## src/rtl/array_port_serializer_pkg.sv

```systemverilog
// Shared sizing helpers, state encoding and counter width for the array port serializer.
// Every dimension derives from the TEST parameter of the upstream array-producing stage.
package array_port_serializer_pkg;

  localparam int FC_W = 16;

  typedef logic [0:0] state_t;
  localparam state_t IDLE = 1'b0;
  localparam state_t SEND = 1'b1;

  function automatic int calc_n(input int test);
    return test + 2;
  endfunction

  function automatic int calc_w(input int test);
    return test + 2;
  endfunction

  // An index always needs at least one bit, even when the frame holds a single element.
  function automatic int calc_iw(input int n);
    return (n > 1) ? $clog2(n) : 1;
  endfunction

endpackage

```

## src/rtl/array_port_serializer_if.sv

```systemverilog
// Frame-in / element-out bundle; the slave side is the serializer and the master side is the
// producer/consumer pair. The frame-in handshake is valid/ready and the element-out side is AXI-style.
interface array_port_serializer_if #(
  parameter int TEST = 6
);
  import array_port_serializer_pkg::*;

  localparam int N  = calc_n(TEST);
  localparam int W  = calc_w(TEST);
  localparam int IW = calc_iw(N);

  logic          in_valid;
  logic          in_ready;
  logic [W-1:0]  in_array [N];
  logic          in_mask  [N];
  logic          out_valid;
  logic          out_ready;
  logic [W-1:0]  out_data;
  logic [IW-1:0] out_index;
  logic          out_last;

  modport slave (
    input  in_valid, in_array, in_mask, out_ready,
    output in_ready, out_valid, out_data, out_index, out_last
  );

  modport master (
    output in_valid, in_array, in_mask, out_ready,
    input  in_ready, out_valid, out_data, out_index, out_last
  );

endinterface

```

## src/rtl/array_mask_next_index.sv

```systemverilog
// Combinational priority finder. It returns the lowest set mask bit, or the lowest set bit above the cursor.
// It has zero latency and no handshake; it serves both frame start and cursor advance.
module array_mask_next_index #(
  parameter int N  = 8,
  parameter int IW = 3
) (
  input  logic [N-1:0]  mask,
  input  logic [IW-1:0] cursor,
  input  logic          from_start,
  output logic [IW-1:0] idx,
  output logic          found,
  output logic          last
);

  always_comb begin
    idx   = '0;
    found = 1'b0;
    last  = 1'b1;
    // Descending scan, so the lowest qualifying bit is the one left standing.
    for (int i = N - 1; i >= 0; i--) begin
      if (mask[i] && (from_start || i > int'(cursor))) begin
        idx   = IW'(i);
        found = 1'b1;
      end
    end
    for (int i = 0; i < N; i++) begin
      if (found && mask[i] && i > int'(idx)) begin
        last = 1'b0;
      end
    end
  end

endmodule

```

## src/rtl/array_port_serializer.sv

```systemverilog
// Captures an array frame plus an enable mask, then streams the enabled elements in ascending index order.
// The first element appears one cycle after accept. The outputs hold stable while out_ready is low.
module array_port_serializer
  import array_port_serializer_pkg::*;
#(
  parameter int TEST = 6
) (
  input  logic                      clk,
  input  logic                      rst,
  array_port_serializer_if.slave    bus,
  output logic [FC_W-1:0]           frame_count
);

  localparam int N  = calc_n(TEST);
  localparam int W  = calc_w(TEST);
  localparam int IW = calc_iw(N);

  state_t        state;
  logic          in_ready_q;
  logic          out_valid_q;
  logic [W-1:0]  out_data_q;
  logic [IW-1:0] out_index_q;
  logic          out_last_q;
  logic [FC_W-1:0] frame_count_q;
  logic [W-1:0]  arr_q [N];
  logic [N-1:0]  mask_q;

  logic [N-1:0]  in_mask_p;
  logic [N-1:0]  find_mask;
  logic [IW-1:0] nx_idx;
  logic          nx_found;
  logic          nx_last;
  logic          accept;

  always_comb begin
    in_mask_p = '0;
    for (int i = 0; i < N; i++) begin
      in_mask_p[i] = bus.in_mask[i];
    end
  end

  assign accept    = (state == IDLE) && in_ready_q && bus.in_valid;
  assign find_mask = (state == IDLE) ? in_mask_p : mask_q;

  // out_index doubles as the cursor, so the finder always searches relative to the element on display.
  array_mask_next_index #(
    .N  (N),
    .IW (IW)
  ) u_next (
    .mask       (find_mask),
    .cursor     (out_index_q),
    .from_start (state == IDLE),
    .idx        (nx_idx),
    .found      (nx_found),
    .last       (nx_last)
  );

  always_ff @(posedge clk) begin
    if (accept) begin
      arr_q <= bus.in_array;
    end
  end

  always_ff @(posedge clk) begin
    if (rst) begin
      state         <= IDLE;
      in_ready_q    <= 1'b0;
      out_valid_q   <= 1'b0;
      out_data_q    <= '0;
      out_index_q   <= '0;
      out_last_q    <= 1'b0;
      frame_count_q <= '0;
      mask_q        <= '0;
    end else if (state == IDLE) begin
      in_ready_q <= 1'b1;
      if (accept) begin
        frame_count_q <= frame_count_q + 16'd1;
        mask_q        <= in_mask_p;
        // An empty mask leaves the block in IDLE, so in_ready stays high for back-to-back frames.
        if (nx_found) begin
          state       <= SEND;
          in_ready_q  <= 1'b0;
          out_valid_q <= 1'b1;
          out_data_q  <= bus.in_array[nx_idx];
          out_index_q <= nx_idx;
          out_last_q  <= nx_last;
        end
      end
    end else if (bus.out_ready) begin
      if (out_last_q) begin
        state       <= IDLE;
        in_ready_q  <= 1'b1;
        out_valid_q <= 1'b0;
        out_last_q  <= 1'b0;
      end else begin
        out_data_q  <= arr_q[nx_idx];
        out_index_q <= nx_idx;
        out_last_q  <= nx_last;
      end
    end
  end

  assign bus.in_ready  = in_ready_q;
  assign bus.out_valid = out_valid_q;
  assign bus.out_data  = out_data_q;
  assign bus.out_index = out_index_q;
  assign bus.out_last  = out_last_q;
  assign frame_count   = frame_count_q;

endmodule
```

## src/flat_wrapper.sv

```systemverilog
// flat-port wrapper written by rule: the top's interface ports become plain ports
module array_port_serializer_flat import array_port_serializer_pkg::*;
#(
  parameter int TEST = 6
)
  (clk, rst, frame_count, bus_in_valid, bus_in_array, bus_in_mask, bus_out_ready, bus_in_ready, bus_out_valid, bus_out_data, bus_out_index, bus_out_last);
  array_port_serializer_if #(.TEST(TEST)) bus_i ();
  input  logic clk;
  input  logic rst;
  output logic [FC_W-1:0] frame_count;
  input wire logic [$bits(bus_i.in_valid)-1:0] bus_in_valid;
  input wire logic [$bits(bus_i.in_array)-1:0] bus_in_array;
  input wire logic [$bits(bus_i.in_mask)-1:0] bus_in_mask;
  input wire logic [$bits(bus_i.out_ready)-1:0] bus_out_ready;
  output wire logic [$bits(bus_i.in_ready)-1:0] bus_in_ready;
  output wire logic [$bits(bus_i.out_valid)-1:0] bus_out_valid;
  output wire logic [$bits(bus_i.out_data)-1:0] bus_out_data;
  output wire logic [$bits(bus_i.out_index)-1:0] bus_out_index;
  output wire logic [$bits(bus_i.out_last)-1:0] bus_out_last;
  assign bus_i.in_valid = bus_in_valid;
  assign bus_i.in_array = {>>{bus_in_array}};
  assign bus_i.in_mask = {>>{bus_in_mask}};
  assign bus_i.out_ready = bus_out_ready;
  assign bus_in_ready = bus_i.in_ready;
  assign bus_out_valid = bus_i.out_valid;
  assign bus_out_data = bus_i.out_data;
  assign bus_out_index = bus_i.out_index;
  assign bus_out_last = bus_i.out_last;
  array_port_serializer #(.TEST(TEST)) u_core (.clk(clk), .rst(rst), .bus(bus_i), .frame_count(frame_count));
endmodule
```

## config.mk

```make
export PLATFORM = asap7
export DESIGN_NAME = array_port_serializer_flat
export DESIGN_NICKNAME = d
export VERILOG_FILES = /design/src/rtl/array_port_serializer_pkg.sv /design/src/rtl/array_port_serializer_if.sv /design/src/rtl/array_mask_next_index.sv /design/src/rtl/array_port_serializer.sv /design/src/flat_wrapper.sv
export SDC_FILE = /design/constraint.sdc
export NUM_CORES = 1
export LEC_CHECK = 0
export ABC_AREA = 1
export BUFFER_PORTS_ARGS = -buffer_cell BUFx2_ASAP7_75t_R
export CAP_MARGIN = 0
export CORE_UTILIZATION = 55
export CORNER = TC
export CTS_CLUSTER_DIAMETER = 10
export DETAILED_ROUTE_END_ITERATION = 8
export GPL_TIMING_DRIVEN = 0
export PLACE_DENSITY = 0.79
export SLEW_MARGIN = 15
export SYNTH_ARGS = -nofsm -noshare
export SYNTH_HDL_FRONTEND = slang
export SYNTH_SLANG_ARGS = --single-unit
```

## constraint.sdc

```tcl
# times in ps, capacitances in fF
create_clock -name clk -period 1050 [get_ports clk]
set_input_delay 52.5 -clock clk [delete_from_list [all_inputs] [get_ports clk]]
set_output_delay 52.5 -clock clk [all_outputs]
set_load 1 [all_outputs]
```

Word level (Yosys, flattened, before mapping)
Index checks and enable logic that the tools add are counted.
Widths: inputs -> output; s select.

word-level totals
  logic and storage cells = 135
  memory bits (writable) = 0
  flip-flop bits (word level) = 103
  memories = 0
  output and inout port bits = 30
  latch bits = 0
  bits in read-only memories = 0

operators by class
  magnitude comparators = 15
  add/subtract/negate cells = 1
  mux-type cells = 60
  shift-type cells = 0
  reduce and logical (&&, ||, !) cells = 38
  bitwise logic cells = 2
  eq/ne operators = 3
  divide/modulo/power cells = 0
  multipliers = 0

operators by type and width
  kind                   number
  $mux 8                 10
  $bmux 8 s3             2
  $mux 3                 13
  $mux 1                 35
  $gt 3x3->1 const A     8
  $logic_and 1x1->1      24
  $add 16x1->16 const B  1
  $gt 2x3->1 const A     4
  $reduce_and 4->1       2
  $logic_or 1x1->1       7
  $gt 1x3->1 const A     2
  $ne 2x2->1 const B     3
  $ge 4x4->1 const B     1
  $not 3->4              1
  $reduce_and 2->1       2
  $reduce_bool 2->1      2
  $reduce_and 3->1       1
  $not 1->1              1

Depth between registers and ports, before layout
Gate-level depths: netlist of run 1.

  depth after elaboration = 23
  gate-level depth with buffers = 17

Hierarchy
A second synthesis of run 1 with hierarchy kept.

unflattened totals
  cells, all modules = 763
  area, all modules = 93.808 um^2

by module, submodules not included
  module                 area each (um^2)  instances  cells each
  array_port_serializer  88.705            1          711
  array_mask_next_index  5.103             1          52

Worst setup path before layout of run 1
Ideal clock, no wire load.

  path type = register -> register
  from = reg u_core.state
  to = reg u_core.out_data_q[6], in the netlist u_core.bus.out_data[6]
  data arrival time = 346.7 ps
  stages on the path, launching flop included = 18
  period minus slack after synthesis = 367.3 ps
  required time = 1029.4 ps
  setup slack = 682.7 ps
  path buffers = 3
  library setup time = 20.6 ps
  path through = DFFHQNx1 BUFx12f NOR2x2 INVx2 OA21x2 NAND2x2 INVx2 AOI21x1 OAI21x1 BUFx6f NAND2x2 INVx4 BUFx4f AOI21x1 NAND2x1 AOI21x1 OAI21x1 AOI21x1

on the way
  word-level cells in the longest chain between the ends = 18
  elaborated cells between the ends (all ways) = 52

ends and longest elaborated chain
  what                                            line                                                      RTL
  from (decl)                                     array_port_serializer.sv:18                               state_t state;
  from (signal assigned)                          array_port_serializer.sv:66                               state <= IDLE;
  from (signal assigned)                          array_port_serializer.sv:81                               state <= SEND;
  from (signal assigned)                          array_port_serializer.sv:91                               state <= IDLE;
  $not 1->1 (no line)                             -
  $logic_or 1x1->1                                array_mask_next_index.sv:21                               if (mask[i] && (from_start || i > int'(cursor))) begin
  $logic_and 1x1->1                               array_mask_next_index.sv:21
  $mux 3 (8 in series)                            array_mask_next_index.sv:21
  $not 3->4 (not written as such)                 array_port_serializer.sv:84, array_port_serializer.sv:96
  $bmux 8 s3, on equally long branches            array_port_serializer.sv:84, array_port_serializer.sv:96
  $mux 8, on equally long branches (2 in series)  array_port_serializer.sv:84, array_port_serializer.sv:96
  $mux 8, on equally long branches                array_port_serializer.sv:80, array_port_serializer.sv:90
  $mux 8, on equally long branches                array_port_serializer.sv:76, array_port_serializer.sv:89
  $mux 8                                          array_port_serializer.sv:74                               end else if (state == IDLE) begin
  to (signal assigned)                            array_port_serializer.sv:84                               out_data_q <= bus.in_array[nx_idx];
  to (signal assigned)                            array_port_serializer.sv:96                               out_data_q <= arr_q[nx_idx];
  to (decl)                                       array_port_serializer.sv:21                               logic [W-1:0] out_data_q;

Parallel ways exist; a longest one is shown, timed or not. The select of a mux whose other input is x is not followed.
A chain may end at the register's enable or synchronous reset.

Final worst setup path of run 1
  from = reg u_core.state
  to = reg u_core.out_data_q[1], in the netlist u_core.bus.out_data[1]

The elaborated chain is that of the path after synthesis.

==> metrics.cfg, run 1 <==
[global_route]
gr-usage-m2=0.264
grt-busiest-layer=M2
grtUsagem4=0.0294
grt_pass1_wl_um=3260
grt_overflow=0
grt_pass1_vias=6673
use_m3=0.222
grt_max_degree=16
grt_usage=0.113

[route]
vias=6935
ant_nets=0
drc=0
first_pass_iters=3
drt_iter0_markers=132
drt_wl_total_um=2080
routedWlPerCell_um=2.14
vias_per_cell=7.14

[clocking]
worstSkewPairLatency_ps=67
cts-root-buf=BUFx4
cts_setup_buffers=0
cts.sinks=102
postCtsHoldBufs=0
cts_buffer_depth=2
path_clk_slew_ps=30
htree_levels=3
cts_resized=0
cts_inserted_buffers=9
cts_tree=done

[die]
fp-row-count=48
pin_count=106
fp.dieArea_um2=226
start_util=0.555
dieHeight_um=15.0
chipWidth_um=15.0
core_um2=169

[sta]
setup_viol=0
hold_viol_final=0
post-route-period-util=0.389
fin_skew_ps=4.96
slew_violations=0
period_needed_ps=408
relSlewSlack=0.668
hold_ws_ps=3.00
finalSetupTns_ps=0
fmax_mhz=2450
rsz0062_at_grt=false
worst_pin_slew_ps=106

[power_and_ir_drop]
power_switching_mw=0.141
ir_drop_uv=1170
p_int_mw=0.239
seqPwrFrac=0.448
pwr-share-comb=0.385
p_clk_frac=0.166
swShare=0.370
power.density_nw_per_um2=3600
leakagePower_nw=86.7

[logic_synthesis]
synth.distinct_cells=35
yosysSeqAreaShare=0.318
synth_comb_area_leader=compound AO/OA/AOI/OAI gates
synthCells=753
synth_compound_area_frac=0.344
synth_nets=829
ys.flop_type=DFFHQNx1
synth_area_um2=93.5
yosysWarnings=1
synth_xor_xnor_area_share=0.00686
synthSimpleGateAreaFrac=0.227
avgSynthCellArea_um2=0.124
async_flop_share=0
ys_seq_elements=102
synthAdderAreaFrac=0

[finish]
nets=946
area_growth_syn_to_layout_pct=13.0
layout-drive-gt1-share=0.274
diodes=0

[place]
numPortBuffers=105
routabilityCongestion=0.586
post-dp-hpwl_um=1660

[worst_hold_path]
min_path_type=input pin to register

[critical_path]
worst-path-max-fanout=10
crit_path_start_kind=register
required_ps=1104
cp-end-kind=register
criticalPathCategory=register to register
critPathArrivalTime_ps=462

[run]
max-cap-violations=0

[outcome]
status=completed

[critical path: stages (launching register included)]
cell and delay (ps):
DFFHQNx1 65, BUFx12f 27, NOR2x2 20, INVx2 15, OA21x2 23, NAND2x2 20
INVx2 11, AOI21x1 14, OAI21x1 13, BUFx6f 25, NAND2x2 21, INVx4 22
BUFx4f 34, AOI21x1 19, NAND2x1 12, AOI21x1 16, OAI21x1 14, AOI21x1 12
[per-stage QoR]
| stage | cells | power [mW] | util | setup WS, ps | cell area [µm²] |
|---|---|---|---|---|---|
| after global routing | 971 | 0.391 | 0.627 | 627 | 106 |
| after CTS | 970 | 0.380 | 0.626 | 645 | 106 |
| final | 971 | 0.380 | 0.627 | 642 | 106 |
| after floorplan | 753 | 0.296 | - | 683 | 93.5 |
| after global placement | 954 | 0.318 | 0.617 | 654 | 104 |
| after detailed placement | 954 | 0.321 | 0.617 | 647 | 104 |
[logic make-up (layout without fill, tap and decap cells)]
kind of cell | count (synthesis) | count (layout)
xor gates and xnor gates | 4 | 4
AOI/OAI and AO/OA | 299 | 299
DFF | 102 | 102
buffers and inverters | 131 | 253
and+or+nand+nor | 217 | 217
[cell type report]
class                           count  area, µm²
Buffer                             50       5.93
Clock buffer                       14       1.46
Clock inverter                      2      0.175
Fill cell                         931       63.0
Inverter                           81       3.83
Multi-Input combinational cell    520       54.0
Sequential cell                   102       29.7
Tap cell                           96       2.80
Timing Repair Buffer              106       7.73
[synthesized netlist by cell type (all sizes together), types with 2 or more instances]
library cell	count	area, µm²
AND2	15	1.31
OAI21	74	8.63
INV	81	3.83
AO21	86	7.55
NAND3	19	3.05
NOR3	2	0.321
BUF	50	5.93
NAND2	70	6.30
NOR2	95	8.54
XOR2	4	0.642
OA211	6	0.700
DFFHQN	102	29.7
OR2	2	0.175
OR3	2	0.175
AND3	10	1.14
AOI21	114	13.3
OA21	17	1.74
[power by group through the flow]
stage,registers (mW),clock network (mW),logic [mW]
5_1_grt,0.172,0.0668,0.153
3_3_place_gp,0.175,0,0.144
6_report,0.170,0.0632,0.146
3_5_place_dp,0.175,0,0.145
4_1_cts,0.170,0.0637,0.146
2_1_floorplan,0.173,0,0.122
[worst paths after layout]
path,from,end,slack [ps],cells past startpoint
hold reg to reg,u_core.bus.out_data[7],u_core.bus.out_data[7],67,2
hold / removal,bus_in_array[18],u_core.arr_q[18],3,2
setup / recovery,u_core.state,u_core.bus.out_data[1],642,17
setup reg to reg,u_core.state,u_core.bus.out_data[1],642,17
[registers in the layout, summed over array words and instances (netlist names)]
register,count
u_core.arr_q,64
u_core.frame_count,16
u_core.bus.out_data,8
u_core.mask_q,7
u_core.bus.out_index,3
u_core.bus.in_ready,1
u_core.bus.out_last,1
u_core.bus.out_valid,1
u_core.state,1
[layer usage]
metal  wire length, µm  share of wire
M6                   0              0
M3                 996           0.48
M2                 805           0.39
M4                 195          0.094
M5                  82          0.039
M7                   0              0
[placed cells by master (no fill, tap or decap), types with 7 or more instances in the layout]
cell,Yosys,final
DFFHQNx1,102,102
BUFx12f,7,7
INVx1,70,70
AOI21x1,114,114
NAND3x1,19,19
BUFx4,0,9
AND2x2,15,15
AO21x1,84,84
BUFx2,23,132
OA21x2,17,17
OAI21x1,74,74
BUFx6f,8,8
NOR2x1,91,91
NAND2x1,67,67
Note: power is estimated with default switching activity, not from simulation.
==> run 2: changes to the inputs <==
Clock period 1050 ps to 417 ps, I/O delays scaled along.
==> metrics.cfg, run 2 (synthesis results as in run 1) <==
[critical_path]
cp-end-kind=register
reg2reg_slack_ps=15
crit_family=buffers and inverters
slowest_delay_ps=64
critPathArrivalTime_ps=456
reg2reg_to=u_core.bus.out_data[4]
worst-path-buf-inv=6
criticalPathCategory=register to register
ff2ff_path_depth=16
crit_chain=BUFx12f -> NOR2x2 -> INVx2 -> OA21x2 -> NAND2x2 -> INVx2 -> AOI21x1 -> OAI21x1 -> BUFx6f -> NAND2x2 -> BUFx12f -> BUFx3 -> OAI21x1 -> AOI21x1 -> OAI21x1 -> AOI21x1
crit_path_start_kind=register
required_ps=471
slowest_stage=DFFHQNx1
reg2reg_from=u_core.state
worst-path-max-fanout=10

[place]
numPortBuffers=105
routabilityCongestion=0.586
post-dp-hpwl_um=1660
place_ws_ps=14.2
placed_area_um2=104

[sta]
rsz0062_at_grt=false
fin_skew_ps=5.48
post-route-period-util=0.965
worst_pin_slew_ps=107
finalWorstSetupSlack_ps=14.7
hold_viol_final=0
finalSetupTns_ps=0
slew_violations=0
setup_viol=0
relSlewSlack=0.666
fmax_mhz=2490
period_needed_ps=402

[power_and_ir_drop]
power.density_nw_per_um2=8450
leakagePower_nw=97.1
ir_drop_uv=2900
total_power_mw=0.985

[route]
drc=0
first_pass_iters=4
ant_nets=0
vias=7752
vias_per_cell=6.93
drt_wl_total_um=2230
drt_iter0_markers=143
routedWlPerCell_um=2.00

[finish]
largest_register_ffs=64
area_growth_syn_to_layout_pct=24.6
layout-drive-gt1-share=0.379
top_register=u_core.arr_q
diodes=0
final_core_util=0.691
final_common_cell=BUFx2
mostFrequentLayoutCells=276 x BUFx2, 114 x AOI21x1, 102 x DFFHQNx1
design_area_um2=117
nets=1093

[global_route]
grt_pass1_wl_um=3570
grt_usage=0.122
grt_overflow=0
grt_max_degree=16
grt_pass1_vias=7449

[worst_hold_path]
whs_endpoint=u_core.arr_q[3]
hp-start=bus_in_array[3]
min_path_type=input pin to register
min_delay_path_depth=4

[die]
core_um2=169
fp-row-count=48
pin_count=106
start_util=0.555
fp.dieArea_um2=226
dieHeight_um=15.0
chipWidth_um=15.0

[clocking]
worstSkewPairLatency_ps=68
cts_buffer_depth=2
cts-root-buf=BUFx4
cts_inserted_buffers=9
cts_tree=done
htree_levels=3
cts.sinks=102
path_clk_slew_ps=31

[outcome]
status=completed

[run]
max-cap-violations=0

[run 2: cell type report]
cell class / count / area (µm²)
Multi-Input combinational cell: 520 / 54.0
Timing Repair Buffer: 253 / 18.5
Tap cell: 96 / 2.80
Clock buffer: 14 / 1.46
Inverter: 81 / 3.83
Buffer: 50 / 5.99
Sequential cell: 102 / 29.7
Fill cell: 875 / 52.1
Clock inverter: 2 / 0.175
[run 2: worst reg2reg max path: stages (launching register included)]
cell      delay (ps)
DFFHQNx1          64
BUFx12f           28
NOR2x2            22
INVx2             16
OA21x2            23
NAND2x2           20
INVx2             11
AOI21x1           14
OAI21x1           13
BUFx6f            25
NAND2x2           22
BUFx12f           30
BUFx3             36
OAI21x1           21
AOI21x1           18
OAI21x1           15
AOI21x1           13
[run 2: worst max-delay path by stage]
stage / startpoint / end / slack [ps] / cells past startpoint
3_3_place_gp: u_core.state / u_core.bus.out_data[3] / 21 / 13
4_1_cts: u_core.state / u_core.bus.out_data[4] / 12 / 17
6_report: u_core.state / u_core.bus.out_data[4] / 15 / 16
5_1_grt: u_core.state / u_core.bus.out_data[4] / 0.2 / 16
3_5_place_dp: u_core.state / u_core.bus.out_data[4] / 14 / 17
2_1_floorplan: u_core.state / u_core.bus.out_data[6] / 50 / 17
[run 2: where the power goes]
group | internal, mW | switching [mW] | total (mW)
registers | 0.381 | 0.0486 | 0.429
logic | 0.178 | 0.217 | 0.395
clock network | 0.0630 | 0.0972 | 0.160
total | 0.622 | 0.363 | 0.985
[run 2: metrics by stage]
stage                     hold WS [ps]  cells
after floorplan                   29.0    753
after global placement            47.6    954
after detailed placement          47.4    954
after CTS                         4.73   1115
after global routing              2.45   1118
final                             5.86   1118
[run 2: what timing repair did]
action,CTS,global route
hold buffers,145,0
setup buffers,0,3
gates resized for setup,0,2
endpoints found under the hold margin,83,0
setup endpoints to repair,0,4
[run 2: per-layer routing]
metal / share of wire / GRT usage / routed length [µm] / vias to the layer above
M1: - / - / - / 3004
M2: 0.37 / 0.279 / 828 / 4164
M3: 0.50 / 0.253 / 1110 / 501
M4: 0.099 / 0.0303 / 222 / 83
M5: 0.030 / 0.0304 / 68 / 0
M6: 0 / 0 / 0 / 0
M7: 0 / 0 / 0 / -
==> run 3: changes to the inputs <==
Settings changed: CORE_UTILIZATION 55 to 35, PLACE_DENSITY 0.79 to 0.54, REMOVE_ABC_BUFFERS set to 1.
==> metrics.cfg, run 3 (synthesis results as in run 1) <==
[outcome]
status=completed

[critical_path]
required_ps=475
cp-end-kind=register
worst-path-max-fanout=19
critPathArrivalTime_ps=458
criticalPathCategory=register to register
crit_path_start_kind=register

[power_and_ir_drop]
ir_drop_uv=2390
power.density_nw_per_um2=8280
seqPwrFrac=0.428
pwr-share-comb=0.402
power_switching_mw=0.372
p_clk_frac=0.169
leakagePower_nw=102
swShare=0.374
p_int_mw=0.623

[die]
fp.dieArea_um2=337
pin_count=106
start_util=0.354
dieHeight_um=18.3
chipWidth_um=18.3
core_um2=264
fp-row-count=60

[finish]
mostFrequentLayoutCells=273 x BUFx2, 114 x AOI21x1, 101 x DFFHQNx1
nets=1111
final_common_cell=BUFx2
diodes=0
area_growth_syn_to_layout_pct=28.5
layout-drive-gt1-share=0.393
largest_register_ffs=64
top_register=u_core.arr_q
final_core_util=0.455

[global_route]
grt_pass1_wl_um=3430
grt_overflow=0
grt_max_degree=36
grt_usage=0.0783
grt_pass1_vias=6906

[place]
numPortBuffers=105
post-dp-hpwl_um=1400
routabilityCongestion=0.531
place_ws_ps=-329

[clocking]
path_clk_slew_ps=33
cts.sinks=102
worstSkewPairLatency_ps=70
cts_tree=done
cts-root-buf=BUFx4
htree_levels=3
cts_inserted_buffers=9
cts_buffer_depth=2

[sta]
post-route-period-util=0.961
hold_viol_final=0
worst_pin_slew_ps=182
slew_violations=0
finalWorstSetupSlack_ps=16.4
period_needed_ps=401
fmax_mhz=2500
fin_skew_ps=5.56
finalSetupTns_ps=0
relSlewSlack=0.432
setup_viol=0

[route]
drt_iter0_markers=103
drc=0
routedWlPerCell_um=1.87
vias=7305
ant_nets=0
vias_per_cell=6.30
drt_wl_total_um=2170
first_pass_iters=3

[worst_hold_path]
min_path_type=input pin to register

[run]
max-cap-violations=0

-- run 3: cell types whose count changed in the layout (fill, tap and decap cells not counted), moves of 3 or more --
cell     previous run  this run
BUFx2             276       273
BUFx5               4         0
BUFx16f             0         3
BUFx12f             7         2
BUFx3               8        17
BUFx6f             10        25
-- run 3: cell type report --
type | count | area, µm²
clock buffer | 10 | 1.04
clock inverter | 6 | 0.875
fill | 1418 | 144
inverter | 81 | 4.27
multi-input combinational | 520 | 54.2
sequential | 102 | 29.8
tap | 120 | 3.50
timing repair buffer | 320 | 26.5
timing repair inverter | 1 | 0.0875
-- run 3: through the flow --
step                      cell area (µm²)  hold slack [ps]  instances  power [mW]
after floorplan                      87.6             15.6        703       0.725
after global placement               98.8             47.4        928       0.789
after detailed placement              102             47.6        949       0.790
after CTS                             117            0.447       1134       0.989
after global routing                  120           0.0924       1160        1.03
final                                 120             3.29       1160       0.996
-- run 3: power groups by stage --
stage	logic, mW	clock network (mW)	registers (mW)
CTS	0.390	0.172	0.427
detailed placement	0.349	0	0.441
global route	0.422	0.180	0.430
finish	0.401	0.169	0.427
floorplan	0.288	0	0.437
global placement	0.348	0	0.441
-- run 3: repair_timing --
| item | in CTS | in global routing |
|---|---|---|
| setup endpoints to repair | 17 | 10 |
| endpoints found under the hold margin | 83 | 15 |
| hold buffers | 153 | 15 |
| cloned | 1 | 1 |
| setup buffers | 15 | 10 |
| resized for setup | 9 | 20 |
| pin swaps | 4 | 4 |
-- run 3: routing by layer --
metal	track usage	part of all wire	wire, µm
M6	0	0	0
M7	0	0	0
M2	0.191	0.44	961
M3	0.154	0.48	1030
M4	0.0201	0.055	120
M5	0.0161	0.024	52
-- run 3: path summary, 6_finish.rpt --
| check | slack, ps | start | to | cells past startpoint |
|---|---|---|---|---|
| setup / recovery | 16 | u_core.state | u_core.bus.out_data[1] | 13 |
| hold / removal | 3 | bus_in_array[6] | u_core.arr_q[6] | 4 |
| setup reg to reg | 16 | u_core.state | u_core.bus.out_data[1] | 13 |
| hold reg to reg | 66 | u_core.bus.out_data[0] | u_core.bus.out_data[0] | 2 |
-- run 3: worst max-delay path, stage by stage, from the launching register on --
cell and delay, ps:
DFFHQNx2 73, BUFx6f 29, BUFx6f 21, NAND2x1 15
OAI21x1 16, NAND2x1 21, AND2x2 26, AND3x2 35
NAND2x1 14, AND2x2 24, AO21x2 35, INVx3 36
AOI21x1 20, AOI21x1 14
